$ cat src/rtl/vend_pkg.sv
// Shared types and defaults for the product/coin dispenser.
// Used by vend_dispenser; also referenced by its testbench.
package vend_pkg;

    typedef enum logic [1:0] {
        ST_IDLE     = 2'd0,
        ST_PULSE    = 2'd1,
        ST_WAIT_ACK = 2'd2,
        ST_ERROR    = 2'd3
    } state_t;

    typedef enum logic {
        PROD = 1'b0,
        COIN = 1'b1
    } disp_t;

    localparam int unsigned PULSE_W_DEF = 4;
    localparam int unsigned TIMEOUT_DEF = 16;
    localparam int unsigned DEPTH_DEF   = 3;

    // Increment and service in the same cycle cancel; a request at depth is dropped.
    function automatic logic [2:0] pend_next(input logic [2:0] cur, input logic inc,
                                             input logic dec, input logic [2:0] depth);
        pend_next = cur;
        if (inc && !dec && cur != depth)
            pend_next = cur + 3'd1;
        else if (dec && !inc)
            pend_next = cur - 3'd1;
    endfunction

endpackage

$ cat src/rtl/disp_timer.sv
// Loadable 8-bit down-counter with a zero flag; shared by the pulse and
// acknowledge-wait phases of the dispenser.
module disp_timer (
    input  logic       clk,
    input  logic       rst,
    input  logic       load,
    input  logic [7:0] load_val,
    output logic       zero
);

    logic [7:0] cnt;

    always_ff @(posedge clk or negedge rst) begin
        if (!rst)
            cnt <= 8'd0;
        else if (load)
            cnt <= load_val;
        else if (cnt != 8'd0)
            cnt <= cnt - 8'd1;
    end

    assign zero = (cnt == 8'd0);

endmodule

$ cat src/rtl/vend_dispenser.sv
// Solenoid sequencer for product/coin dispensing with drop-sensor acknowledge.
// Define DISP_STATS_EN to build the 8-bit dispense statistics counters.
//
// state    | meaning
// IDLE     | nothing in progress; picks product first, then coin
// PULSE    | selected solenoid driven for PULSE_W cycles
// WAIT_ACK | waiting up to TIMEOUT cycles for the selected drop sensor
// ERROR    | no acknowledge seen; held until clr_err
module vend_dispenser
    import vend_pkg::*;
#(
    parameter int unsigned PULSE_W = PULSE_W_DEF,
    parameter int unsigned TIMEOUT = TIMEOUT_DEF,
    parameter int unsigned DEPTH   = DEPTH_DEF
) (
    input  logic       clk,
    input  logic       rst,
    input  logic       vend_req,
    input  logic       chg_req,
    input  logic       prod_drop,
    input  logic       coin_drop,
    input  logic       clr_err,
    output logic       prod_sol,
    output logic       coin_sol,
    output logic       busy,
    output logic       done,
    output logic       err,
    output logic       ovf,
    output logic [7:0] prod_cnt_o,
    output logic [7:0] coin_cnt_o
);

    state_t     state, state_nxt;
    disp_t      sel, sel_nxt;
    logic [2:0] p_pend, c_pend;
    logic       tmr_load, tmr_zero;
    logic [7:0] tmr_val;
    logic       ack, p_dec, c_dec, p_lost, c_lost;

    disp_timer u_timer (
        .clk      (clk),
        .rst      (rst),
        .load     (tmr_load),
        .load_val (tmr_val),
        .zero     (tmr_zero)
    );

    // Only the selected sensor counts, and only while waiting for it.
    assign ack    = (state == ST_WAIT_ACK) && ((sel == PROD) ? prod_drop : coin_drop);
    assign p_dec  = ack && (sel == PROD);
    assign c_dec  = ack && (sel == COIN);
    assign p_lost = vend_req && !p_dec && (p_pend == 3'(DEPTH));
    assign c_lost = chg_req  && !c_dec && (c_pend == 3'(DEPTH));

    always_comb begin
        state_nxt = state;
        sel_nxt   = sel;
        tmr_load  = 1'b0;
        tmr_val   = 8'(PULSE_W - 1);
        case (state)
            ST_IDLE: begin
                if (p_pend != 3'd0) begin
                    sel_nxt   = PROD;
                    state_nxt = ST_PULSE;
                    tmr_load  = 1'b1;
                end else if (c_pend != 3'd0) begin
                    sel_nxt   = COIN;
                    state_nxt = ST_PULSE;
                    tmr_load  = 1'b1;
                end
            end
            ST_PULSE: begin
                if (tmr_zero) begin
                    state_nxt = ST_WAIT_ACK;
                    tmr_load  = 1'b1;
                    tmr_val   = 8'(TIMEOUT - 1);
                end
            end
            ST_WAIT_ACK: begin
                // An acknowledge in the final cycle still wins over the timeout.
                if (ack)
                    state_nxt = ST_IDLE;
                else if (tmr_zero)
                    state_nxt = ST_ERROR;
            end
            ST_ERROR: begin
                if (clr_err)
                    state_nxt = ST_IDLE;
            end
            default: state_nxt = ST_IDLE;
        endcase
    end

    always_ff @(posedge clk or negedge rst) begin
        if (!rst) begin
            state  <= ST_IDLE;
            sel    <= PROD;
            p_pend <= 3'd0;
            c_pend <= 3'd0;
            done   <= 1'b0;
            ovf    <= 1'b0;
        end else begin
            state  <= state_nxt;
            sel    <= sel_nxt;
            p_pend <= pend_next(p_pend, vend_req, p_dec, 3'(DEPTH));
            c_pend <= pend_next(c_pend, chg_req, c_dec, 3'(DEPTH));
            done   <= ack;
            if (p_lost || c_lost)
                ovf <= 1'b1;
            else if (clr_err)
                ovf <= 1'b0;
        end
    end

    assign prod_sol = (state == ST_PULSE) && (sel == PROD);
    assign coin_sol = (state == ST_PULSE) && (sel == COIN);
    assign busy     = (state != ST_IDLE);
    assign err      = (state == ST_ERROR);

`ifdef DISP_STATS_EN
    logic [7:0] prod_cnt_q, coin_cnt_q;

    always_ff @(posedge clk or negedge rst) begin
        if (!rst) begin
            prod_cnt_q <= 8'd0;
            coin_cnt_q <= 8'd0;
        end else begin
            if (p_dec)
                prod_cnt_q <= prod_cnt_q + 8'd1;
            if (c_dec)
                coin_cnt_q <= coin_cnt_q + 8'd1;
        end
    end

    assign prod_cnt_o = prod_cnt_q;
    assign coin_cnt_o = coin_cnt_q;
`else
    assign prod_cnt_o = 8'd0;
    assign coin_cnt_o = 8'd0;
`endif

endmodule
$ cat config.mk
export PLATFORM = ihp-sg13g2
export DESIGN_NAME = vend_dispenser
export DESIGN_NICKNAME = d
export VERILOG_FILES = /design/src/rtl/vend_pkg.sv /design/src/rtl/disp_timer.sv /design/src/rtl/vend_dispenser.sv
export SDC_FILE = /design/constraint.sdc
export NUM_CORES = 1
export LEC_CHECK = 0
export ABC_CLOCK_PERIOD_IN_PS = 1600
export BUFFER_PORTS_ARGS = -buffer_cell sg13g2_buf_2
export CAP_MARGIN = 20
export CORE_MARGIN = 20
export CORE_UTILIZATION = 36
export CTS_CLUSTER_DIAMETER = 150
export DETAILED_ROUTE_END_ITERATION = 10
export PLACE_DENSITY_LB_ADDON = 0.25
export SLEW_MARGIN = 20
export SYNTH_ARGS = -nofsm -noshare
export SYNTH_HDL_FRONTEND = slang
export SYNTH_HIERARCHICAL = 1
export SYNTH_SLANG_ARGS = --single-unit
$ cat constraint.sdc
create_clock -name clk -period 1.6 [get_ports clk]
set_input_delay 0.48 -clock clk [delete_from_list [all_inputs] [get_ports clk]]
set_output_delay 0.48 -clock clk [all_outputs]
set_load 0.1 [all_outputs]
==> run_results.csv, run 1 <==
group,metric,value,unit
grt,antenna_found_initial,0,
grt,grt_max_degree,9,
routing,metal2Wirelength,2060,um
clocking,cts_max_level,2,
timing,finalSetupViolCount,0,
place,place_congestion,0.555,
timing,rsz0062_at_grt,"false",
grt,grt_pass1_vias,1007,
routing,metal4_length,83,um
place,dpl_worst_slack,196,ps
clocking,cts_resized,0,
power,p_leak,201,nW
logic_synthesis,synth_compound_area_frac,0.148,
die,tap_cells,0,
timing,period_needed,1410,ps
flow_run,maxCapViolations,0,
cells_and_area,final_net_count,184,
min_path,hold_class,"flop to flop",
place,post_dp_cell_area,0.00232,mm2
die,io_pins,29,
logic_synthesis,yosys.cell_types.count,30,
routing,vias,1016,
clocking,cts_buffer_depth,2,
routing,final_antenna_net_count,0,
clocking,cts-buffers-inserted,5,
setup_path,arrival,1480,ps
clocking,root_buffer,"buf_4",
timing,drv_fanout,0,
logic_synthesis,ys_seq_area_frac,0.431,
logic_synthesis,ys.flop_type,"dfrbpq_1",
power,internal_power,1.18,mW
timing,max_slew_margin,0.894,
power,clockPowerShare,0.117,
cells_and_area,antenna_cells,0,
cells_and_area,postLayoutCellArea,0.00239,mm2
routing,routed_via_density,5.77,
logic_synthesis,synthMuxAreaShare,0.0336,
logic_synthesis,syn_area,0.00216,mm2
clocking,insertion_delay,190,ps
clocking,ctsHoldBuffers,0,
setup_path,critPathLaunchType,"flop",
clocking,clkSinkCount,19,
setup_path,critPathRequiredTime,1670,ps
power,p_switching,0.702,mW
logic_synthesis,synth_top_cell_by_area,"dfrbpq_1",
timing,max_slew.worst_pin.slew,266,ps
routing,wl_per_cell,22.2,um
power,p_per_area,786,mW/mm2
power,power.total,1.88,mW
logic_synthesis,synth_top_area_share,0.431,
power,switching_share,0.373,
timing,timing.final.ws_setup,190,ps
die,die_y,117,um
logic_synthesis,synth_comb_area_leader,"simple AND/OR/NAND/NOR gates",
logic_synthesis,synth_area_leaders,"dfrbpq_1 (43%), buf_1 (5.7%), o21ai_1 (4.2%)",
status,status,"complete, no violations",
timing,finalHoldViolCount,0,
logic_synthesis,synth-simple-area-share,0.278,
grt,grt.overflow.total,0,
clocking,clkTransAtPathRegs,40,ps
die,die_x,117,um
setup_path,critical_path_class,"flop to flop",
logic_synthesis,syn_inst,150,
die,rows,19,
power,ir_worst_vdd,9.26,mV
cells_and_area,final_cell_mix,"tielo (20), dfrbpq_1 (19), inv_1 (12), nor2_1 (12), buf_2 (12)",
power,power_frac_seq,0.501,
clocking,post-cts-setup-buffer-count,0,
grt,grtUsageTotal,0.0413,
place,placedCellCount,170,
cells_and_area,drive_gt1_frac,0.142,
timing,holdWs,345,ps
clocking,cts_tree,"done",
setup_path,path_max_fanout,7,
timing,period_share,0.881,
timing,setup-tns-final,0,ps
cells_and_area,instances_no_fill,176,
cells_and_area,final_common_cell,"tielo",
routing,drt-total-wl,3910,um
routing,drt-initial-drc-count,59,
routing,wl_metal3,1760,um
routing,drcViolationCount,0,
die,coreArea,0.00552,mm2
place,dp_hpwl,3150,um
die,initial_core_util,0.391,
logic_synthesis,synth_xor_area_frac,0.00673,
power,combPwrFrac,0.381,
grt,grt_pass1_wl,6250,um
die,dieArea,0.0138,mm2
logic_synthesis,syn_area_per_cell,14.4,um2
cells_and_area,fill_cells,356,
place,port_buffers,12,
setup_path,crit_path_end_kind,"flop",
timing,slew_violations,0,
logic_synthesis,synth-seq-cells,19,
routing,dr.pass1.iters,4,
timing,finClkSkew,6.71,ps
cells_and_area,area_growth,10.9,%
cells_and_area,fin_util,0.434,
timing,fmax,709,MHz
logic_synthesis,yosys_warnings,4,
[area by class of cell]
type | count | area [um2] | share of cell area
clock buffers | 5 | 72.6 | 0.0303
clock inverters | 1 | 5.44 | 0.00227
repair buffers | 19 | 160 | 0.0667
inverters | 11 | 59.9 | 0.0250
flip-flops and latches | 19 | 931 | 0.389
multi-input cells | 99 | 1010 | 0.420
tie cells | 22 | 160 | 0.0667
[sequential cells by signal (all words and copies together) (netlist names)]
name and flops:
p_pend 3, u_timer/cnt 8, ovf 1, c_pend 3
state 2, done 1, sel 1
[worst max-delay path: stages, from the launching register on]
cell and delay, ps:
dfrbpq_1 220, nor4_1 230, nor2b_2 170, nand2_1 90, nor2_1 110, nand2b_1 170
buf_1 150, nand2b_1 90, o21ai_1 50
[cell families (layout without fill, tap and decap cells)]
group	count (synthesis)	after routing
other cells	2	22
compound gates	31	31
simple gates	63	63
buf+inv	30	36
mux	4	4
flops	19	19
xor+xnor	1	1
[per-layer routing]
metal / vias to the layer above / track usage / share of wire
Metal5: - / 0 / 0.0013
Metal4: 2 / 0 / 0.021
Metal3: 16 / 0.0649 / 0.45
Metal2: 455 / 0.105 / 0.53
Metal1: 543 / - / -
[power by group through the flow]
| stage | sequential [mW] | clock, mW | combinational (mW) |
|---|---|---|---|
| 2_1_floorplan | 0.930 | 0 | 0.596 |
| 3_3_place_gp | 0.939 | 0 | 0.714 |
| 3_5_place_dp | 0.944 | 0 | 0.715 |
| 4_1_cts | 0.942 | 0.226 | 0.717 |
| 5_1_grt | 0.957 | 0.250 | 0.778 |
| 6_report | 0.943 | 0.221 | 0.717 |
[path summary, 6_finish.rpt]
check	cells past startpoint	slack (ps)	to	from
max	8	190	u_timer/cnt[7]$_DFFE_PN0P_	u_timer/cnt[4]$_DFFE_PN0P_
min	2	340	ovf$_DFFE_PN0P_	ovf$_DFFE_PN0P_
max reg2reg	8	190	u_timer/cnt[7]$_DFFE_PN0P_	u_timer/cnt[4]$_DFFE_PN0P_
min reg2reg	2	340	ovf$_DFFE_PN0P_	ovf$_DFFE_PN0P_
max in group asynchronous	2	760	p_pend[1]$_DFFE_PN0P_	rst
min in group asynchronous	1	530	state[1]$_DFFE_PN0P_	rst
[synth_stat cells (2+ instances only)]
| cell | instances |
|---|---|
| dfrbpq_1 | 19 |
| buf_1 | 17 |
| nor2_1 | 12 |
| inv_1 | 11 |
| o21ai_1 | 10 |
| a21oi_1 | 9 |
| nand2_1 | 9 |
| nor3_1 | 8 |
| nand3_1 | 7 |
| a21o_1 | 5 |
| a22oi_1 | 5 |
| nor2b_1 | 5 |
| mux2_1 | 4 |
| nand2b_1 | 4 |
| and2_1 | 3 |
| nor3_2 | 3 |
| nor4_1 | 3 |
| a221oi_1 | 2 |
| nor2b_2 | 2 |
| or3_2 | 2 |
Note: power is estimated with default switching activity, not from simulation.
==> run 2: changes to the inputs <==
- REMOVE_ABC_BUFFERS: unset -> 1
- SLEW_MARGIN: 20 -> unset
==> run 2 against run 1 <==
Net effect:
- die area is the same
- worst hold slack worse by 10 ps
- register-to-register slack got worse by 40 ps
- cell count stayed put
- flip-flop and latch count is the same
- first-iteration DRC count decreased by 36%
- critical path depth unchanged
- total power is 0.25% lower
- clock skew decreased by 3.8 ps
==> run_results.csv, run 2 (synthesized netlist as in run 1, its figures left out) <==
group,metric,value,unit
clocking,clkTransAtPathRegs,40,ps
timing,drv_fanout,0,
setup_path,critPathRequiredTime,1660,ps
cells_and_area,fill_cells,350,
timing,finalSetupViolCount,0,
routing,wl_per_cell,21.2,um
setup_path,rr_worst_depth,8,
grt,antenna_found_initial,0,
cells_and_area,regMostFlops,"u_timer/cnt",
status,status,"complete, no violations",
timing,slew_violations,0,
grt,grt.overflow.total,0,
timing,max_slew.worst_pin.slew,233,ps
routing,drt-initial-drc-count,38,
min_path,hold_class,"flop to flop",
setup_path,arrival,1510,ps
routing,dr.pass1.iters,4,
power,p_per_area,784,mW/mm2
setup_path,r2r_setup_slack,150,ps
routing,routed_via_density,5.63,
setup_path,path_max_fanout,7,
cells_and_area,drive_gt1_frac,0.142,
setup_path,crit_path_end_kind,"flop",
clocking,cts_tree,"done",
power,ir_worst_vdd,3.00,mV
place,dp_hpwl,2970,um
cells_and_area,multi_input_area,0.00101,mm2
setup_path,critPathLaunchType,"flop",
flow_run,maxCapViolations,0,
clocking,cts-buffers-inserted,5,
timing,finalHoldViolCount,0,
setup_path,critical_path_class,"flop to flop",
grt,grt_max_degree,9,
power,p_leak,203,nW
clocking,cts_resized,0,
place,port_buffers,12,
power,power.total,1.88,mW
grt,grt_pass1_vias,1001,
place,place_congestion,0.534,
clocking,insertion_delay,190,ps
routing,final_antenna_net_count,0,
clocking,cts_max_level,2,
cells_and_area,final_common_cell,"tielo",
routing,drcViolationCount,0,
clocking,clkSinkCount,19,
routing,drt-total-wl,3730,um
cells_and_area,final_cell_mix,"tielo (20), dfrbpq_1 (19), inv_1 (12), nor2_1 (12), buf_2 (12)",
die,rows,19,
grt,grtUsageTotal,0.0393,
timing,period_share,0.909,
timing,finClkSkew,2.88,ps
setup_path,worstSetupStartpoint,"u_timer/cnt[4]$_DFFE_PN0P_",
clocking,root_buffer,"buf_4",
die,initial_core_util,0.391,
timing,period_needed,1450,ps
clocking,post-cts-setup-buffer-count,0,
grt,grt_pass1_wl,5930,um
cells_and_area,area.sequential,931,um2
clocking,cts_buffer_depth,2,
setup_path,r2r-end,"u_timer/cnt[5]$_DFFE_PN0P_",
cells_and_area,area_growth,10.9,%
clocking,ctsHoldBuffers,0,
timing,setup-tns-final,0,ps
setup_path,crit_end,"u_timer/cnt[5]$_DFFE_PN0P_",
setup_path,worstReg2RegStart,"u_timer/cnt[4]$_DFFE_PN0P_",
place,post_dp_cell_area,0.00231,mm2
die,io_pins,29,
die,tap_cells,0,
cells_and_area,postLayoutCellArea,0.00239,mm2
timing,holdWs,335,ps
routing,vias,991,
die,dieArea,0.0138,mm2
die,die_x,117,um
die,coreArea,0.00552,mm2
timing,rsz0062_at_grt,"false",
cells_and_area,antenna_cells,0,
timing,fmax,687,MHz
cells_and_area,largest_reg_flops,8,
cells_and_area,final_net_count,184,
timing,max_slew_margin,0.907,
die,die_y,117,um
cells_and_area,reg.largest.list,"u_timer/cnt (8), c_pend (3), p_pend (3)",
## run 2: critical path, stage by stage (launching register included)
cell      delay, ps
dfrbpq_1        230
nor4_1          220
nor2b_2         180
nand2_1         110
nor2_1          120
nand2b_1        160
buf_1           170
nor2_1           70
a22oi_1          80
## run 2: worst min-delay path by stage
| stage | to | depth (start not counted) | startpoint | slack, ps |
|---|---|---|---|---|
| floorplan | p_pend[2]$_DFFE_PN0P_ | 2 | p_pend[2]$_DFFE_PN0P_ | 300 |
| global placement | ovf$_DFFE_PN0P_ | 2 | ovf$_DFFE_PN0P_ | 320 |
| detailed placement | ovf$_DFFE_PN0P_ | 2 | ovf$_DFFE_PN0P_ | 320 |
| CTS | u_timer/cnt[3]$_DFFE_PN0P_ | 2 | u_timer/cnt[3]$_DFFE_PN0P_ | 340 |
| global route | u_timer/cnt[7]$_DFFE_PN0P_ | 2 | u_timer/cnt[7]$_DFFE_PN0P_ | 360 |
| finish | ovf$_DFFE_PN0P_ | 2 | ovf$_DFFE_PN0P_ | 330 |
## run 2: final cells by class
| type | instances | share of cell area |
|---|---|---|
| Multi-Input combinational cell | 99 | 0.420 |
| Sequential cell | 19 | 0.389 |
| Tie cell | 22 | 0.0667 |
| Timing Repair Buffer | 19 | 0.0667 |
| Clock buffer | 5 | 0.0303 |
| Inverter | 11 | 0.0250 |
| Clock inverter | 1 | 0.00227 |
## run 2: through the flow
step | utilization | std cells | worst slack [ps]
3_5_place_dp | 0.418 | 169 | 127
6_report | 0.434 | 176 | 145
5_1_grt | 0.434 | 176 | 27.7
2_1_floorplan | - | 151 | -133
4_1_cts | 0.433 | 175 | 111
3_3_place_gp | 0.418 | 169 | 200
## run 2: routing by layer
metal	global-route usage	up-vias	routed length [um]
Metal2	0.0986	438	2090
Metal3	0.0631	10	1610
Metal4	0	0	30
Metal1	-	543	-
Metal5	0	-	0
## run 2: where the power goes
group	internal, mW	switching (mW)	total, mW
Combinational	0.231	0.485	0.715
Sequential	0.832	0.106	0.938
Clock	0.117	0.106	0.223
==> run 3: changes to the inputs <==
- PLACE_DENSITY: unset -> 0.64
- PLACE_DENSITY_LB_ADDON: 0.25 -> unset
==> run 3 against run 2 <==
Net effect:
- clock power is essentially flat
- clock skew shrank 1.9 ps
- sequential share of layout area is essentially flat
- maximum frequency grew 0.97%
- non-clock buffer count shrank 1
- cell area is essentially flat
- global-route usage grew 0.18 points
- via count grew 3.1%
- die area is the same
- flip-flop and latch count is the same
- largest power group unchanged
- highest routed layer unchanged
==> run_results.csv, run 3 (synthesized netlist as in run 1, its figures left out) <==
group,metric,value,unit
clocking,cts_buffer_depth,2,
setup_path,critical_path_buf_inv_count,1,
power,switching_share,0.373,
die,io_pins,29,
clocking,clkTransAtPathRegs,40,ps
clocking,cts_tree,"done",
timing,finalHoldViolCount,0,
status,status,"complete, no violations",
routing,wl_metal3,1690,um
cells_and_area,fill_cells,347,
min_path,hold_class,"flop to flop",
routing,drcViolationCount,0,
cells_and_area,regMostFlops,"u_timer/cnt",
power,p_switching,0.701,mW
cells_and_area,instances_no_fill,175,
place,port_buffers,12,
power,p_per_area,787,mW/mm2
die,coreArea,0.00552,mm2
power,ir_worst_vdd,3.14,mV
setup_path,critPathRequiredTime,1670,ps
cells_and_area,area.sequential,931,um2
setup_path,crit_path_top_delay_cell,"dfrbpq_1",
grt,grtUsageTotal,0.0412,
power,p_leak,203,nW
setup_path,max_stage_delay,230,ps
routing,dr.pass1.iters,4,
grt,grt_pass1_wl,6310,um
timing,rsz0062_at_grt,"false",
setup_path,crit_family,"simple AND/OR/NAND/NOR gates",
place,placedCellCount,169,
cells_and_area,final_net_count,183,
timing,fmax,694,MHz
clocking,insertion_delay,190,ps
power,clockPowerShare,0.117,
clocking,post-cts-setup-buffer-count,0,
routing,final_antenna_net_count,0,
die,initial_core_util,0.391,
clocking,cts-buffers-inserted,5,
grt,grt_max_degree,9,
timing,finClkSkew,1.02,ps
power,power_frac_seq,0.502,
power,power.total,1.88,mW
timing,period_needed,1440,ps
routing,metal4_length,107,um
setup_path,path_max_fanout,8,
grt,antenna_found_initial,0,
setup_path,crit_path_end_kind,"flop",
setup_path,critPathLaunchType,"flop",
place,dpl_worst_slack,146,ps
cells_and_area,largest_reg_flops,8,
routing,routed_via_density,5.84,
routing,drt-initial-drc-count,80,
die,die_x,117,um
power,combPwrFrac,0.381,
clocking,cts_max_level,2,
cells_and_area,fin_util,0.434,
grt,grt_pass1_vias,1025,
routing,vias,1022,
clocking,clkSinkCount,19,
die,die_y,117,um
die,rows,19,
grt,grt.overflow.total,0,
cells_and_area,drive_gt1_frac,0.149,
place,dp_hpwl,3060,um
clocking,root_buffer,"buf_4",
timing,slew_violations,0,
die,dieArea,0.0138,mm2
timing,max_slew_margin,0.908,
timing,drv_fanout,0,
timing,finalSetupViolCount,0,
setup_path,critical_path_class,"flop to flop",
routing,drt-total-wl,3860,um
cells_and_area,final_cell_mix,"tielo (20), dfrbpq_1 (19), inv_1 (12), nor2_1 (12), buf_2 (12)",
cells_and_area,antenna_cells,0,
timing,timing.final.ws_setup,159,ps
place,place_congestion,0.541,
timing,period_share,0.901,
routing,metal2Wirelength,2060,um
die,tap_cells,0,
setup_path,crit_path_cell_trace,"nor4_1 > nor2b_2 > nand2_1 > nor2_1 > nand2b_2 > buf_1 > nand2b_1 > o21ai_1",
cells_and_area,final_common_cell,"tielo",
clocking,ctsHoldBuffers,0,
flow_run,maxCapViolations,0,
setup_path,arrival,1510,ps
routing,wl_per_cell,22.1,um
cells_and_area,area_growth,10.8,%
place,post_dp_cell_area,0.00231,mm2
cells_and_area,multi_input_area,0.00101,mm2
cells_and_area,postLayoutCellArea,0.00239,mm2
cells_and_area,reg.largest.list,"u_timer/cnt (8), c_pend (3), p_pend (3)",
timing,max_slew.worst_pin.slew,231,ps
power,internal_power,1.18,mW
run 3: cell type report:
type	instances	share of cell area
Clock buffer	5	0.0303
Clock inverter	1	0.00228
Inverter	11	0.0250
Multi-Input combinational cell	99	0.423
Sequential cell	19	0.389
Tie cell	22	0.0668
Timing Repair Buffer	18	0.0637
run 3: power by group through the flow:
stage	logic (mW)	registers, mW	clock network [mW]
2_1_floorplan	0.574	0.930	0
5_1_grt	0.772	0.962	0.243
3_5_place_dp	0.714	0.950	0
6_report	0.717	0.944	0.221
3_3_place_gp	0.706	0.942	0
4_1_cts	0.717	0.943	0.228
run 3: through the flow:
stage | hold slack [ps] | setup TNS (ps)
global route | 350 | 0
CTS | 336 | 0
floorplan | 304 | -266
detailed placement | 330 | 0
finish | 335 | 0
global placement | 319 | 0
run 3: worst paths after layout:
kind	startpoint	end	slack (ps)	cells past startpoint
max	u_timer/cnt[4]$_DFFE_PN0P_	u_timer/cnt[7]$_DFFE_PN0P_	160	8
min	u_timer/cnt[3]$_DFFE_PN0P_	u_timer/cnt[3]$_DFFE_PN0P_	340	2
max reg2reg	u_timer/cnt[4]$_DFFE_PN0P_	u_timer/cnt[7]$_DFFE_PN0P_	160	8
min reg2reg	u_timer/cnt[3]$_DFFE_PN0P_	u_timer/cnt[3]$_DFFE_PN0P_	340	2
max in group asynchronous	rst	c_pend[2]$_DFFE_PN0P_	820	2
min in group asynchronous	rst	u_timer/cnt[2]$_DFFE_PN0P_	490	1
run 3: worst reg2reg max path, stage by stage, from the launching register on:
cell and delay [ps]:
dfrbpq_1 230, nor4_1 210, nor2b_2 210, nand2_1 120, nor2_1 120, nand2b_2 160, buf_1 140, nand2b_1 100
o21ai_1 50
run 3: timing repair:
action | in CTS | in global routing
hold endpoints to repair | 0 | 0
setup endpoints to repair | 0 | 1
resized for setup | 0 | 1
run 3: routing by layer:
metal / share of wire / GRT usage / up-vias
Metal5: 0 / 0 / -
Metal4: 0.028 / 0 / 0
Metal3: 0.44 / 0.0631 / 28
Metal2: 0.53 / 0.107 / 453
Metal1: - / - / 541
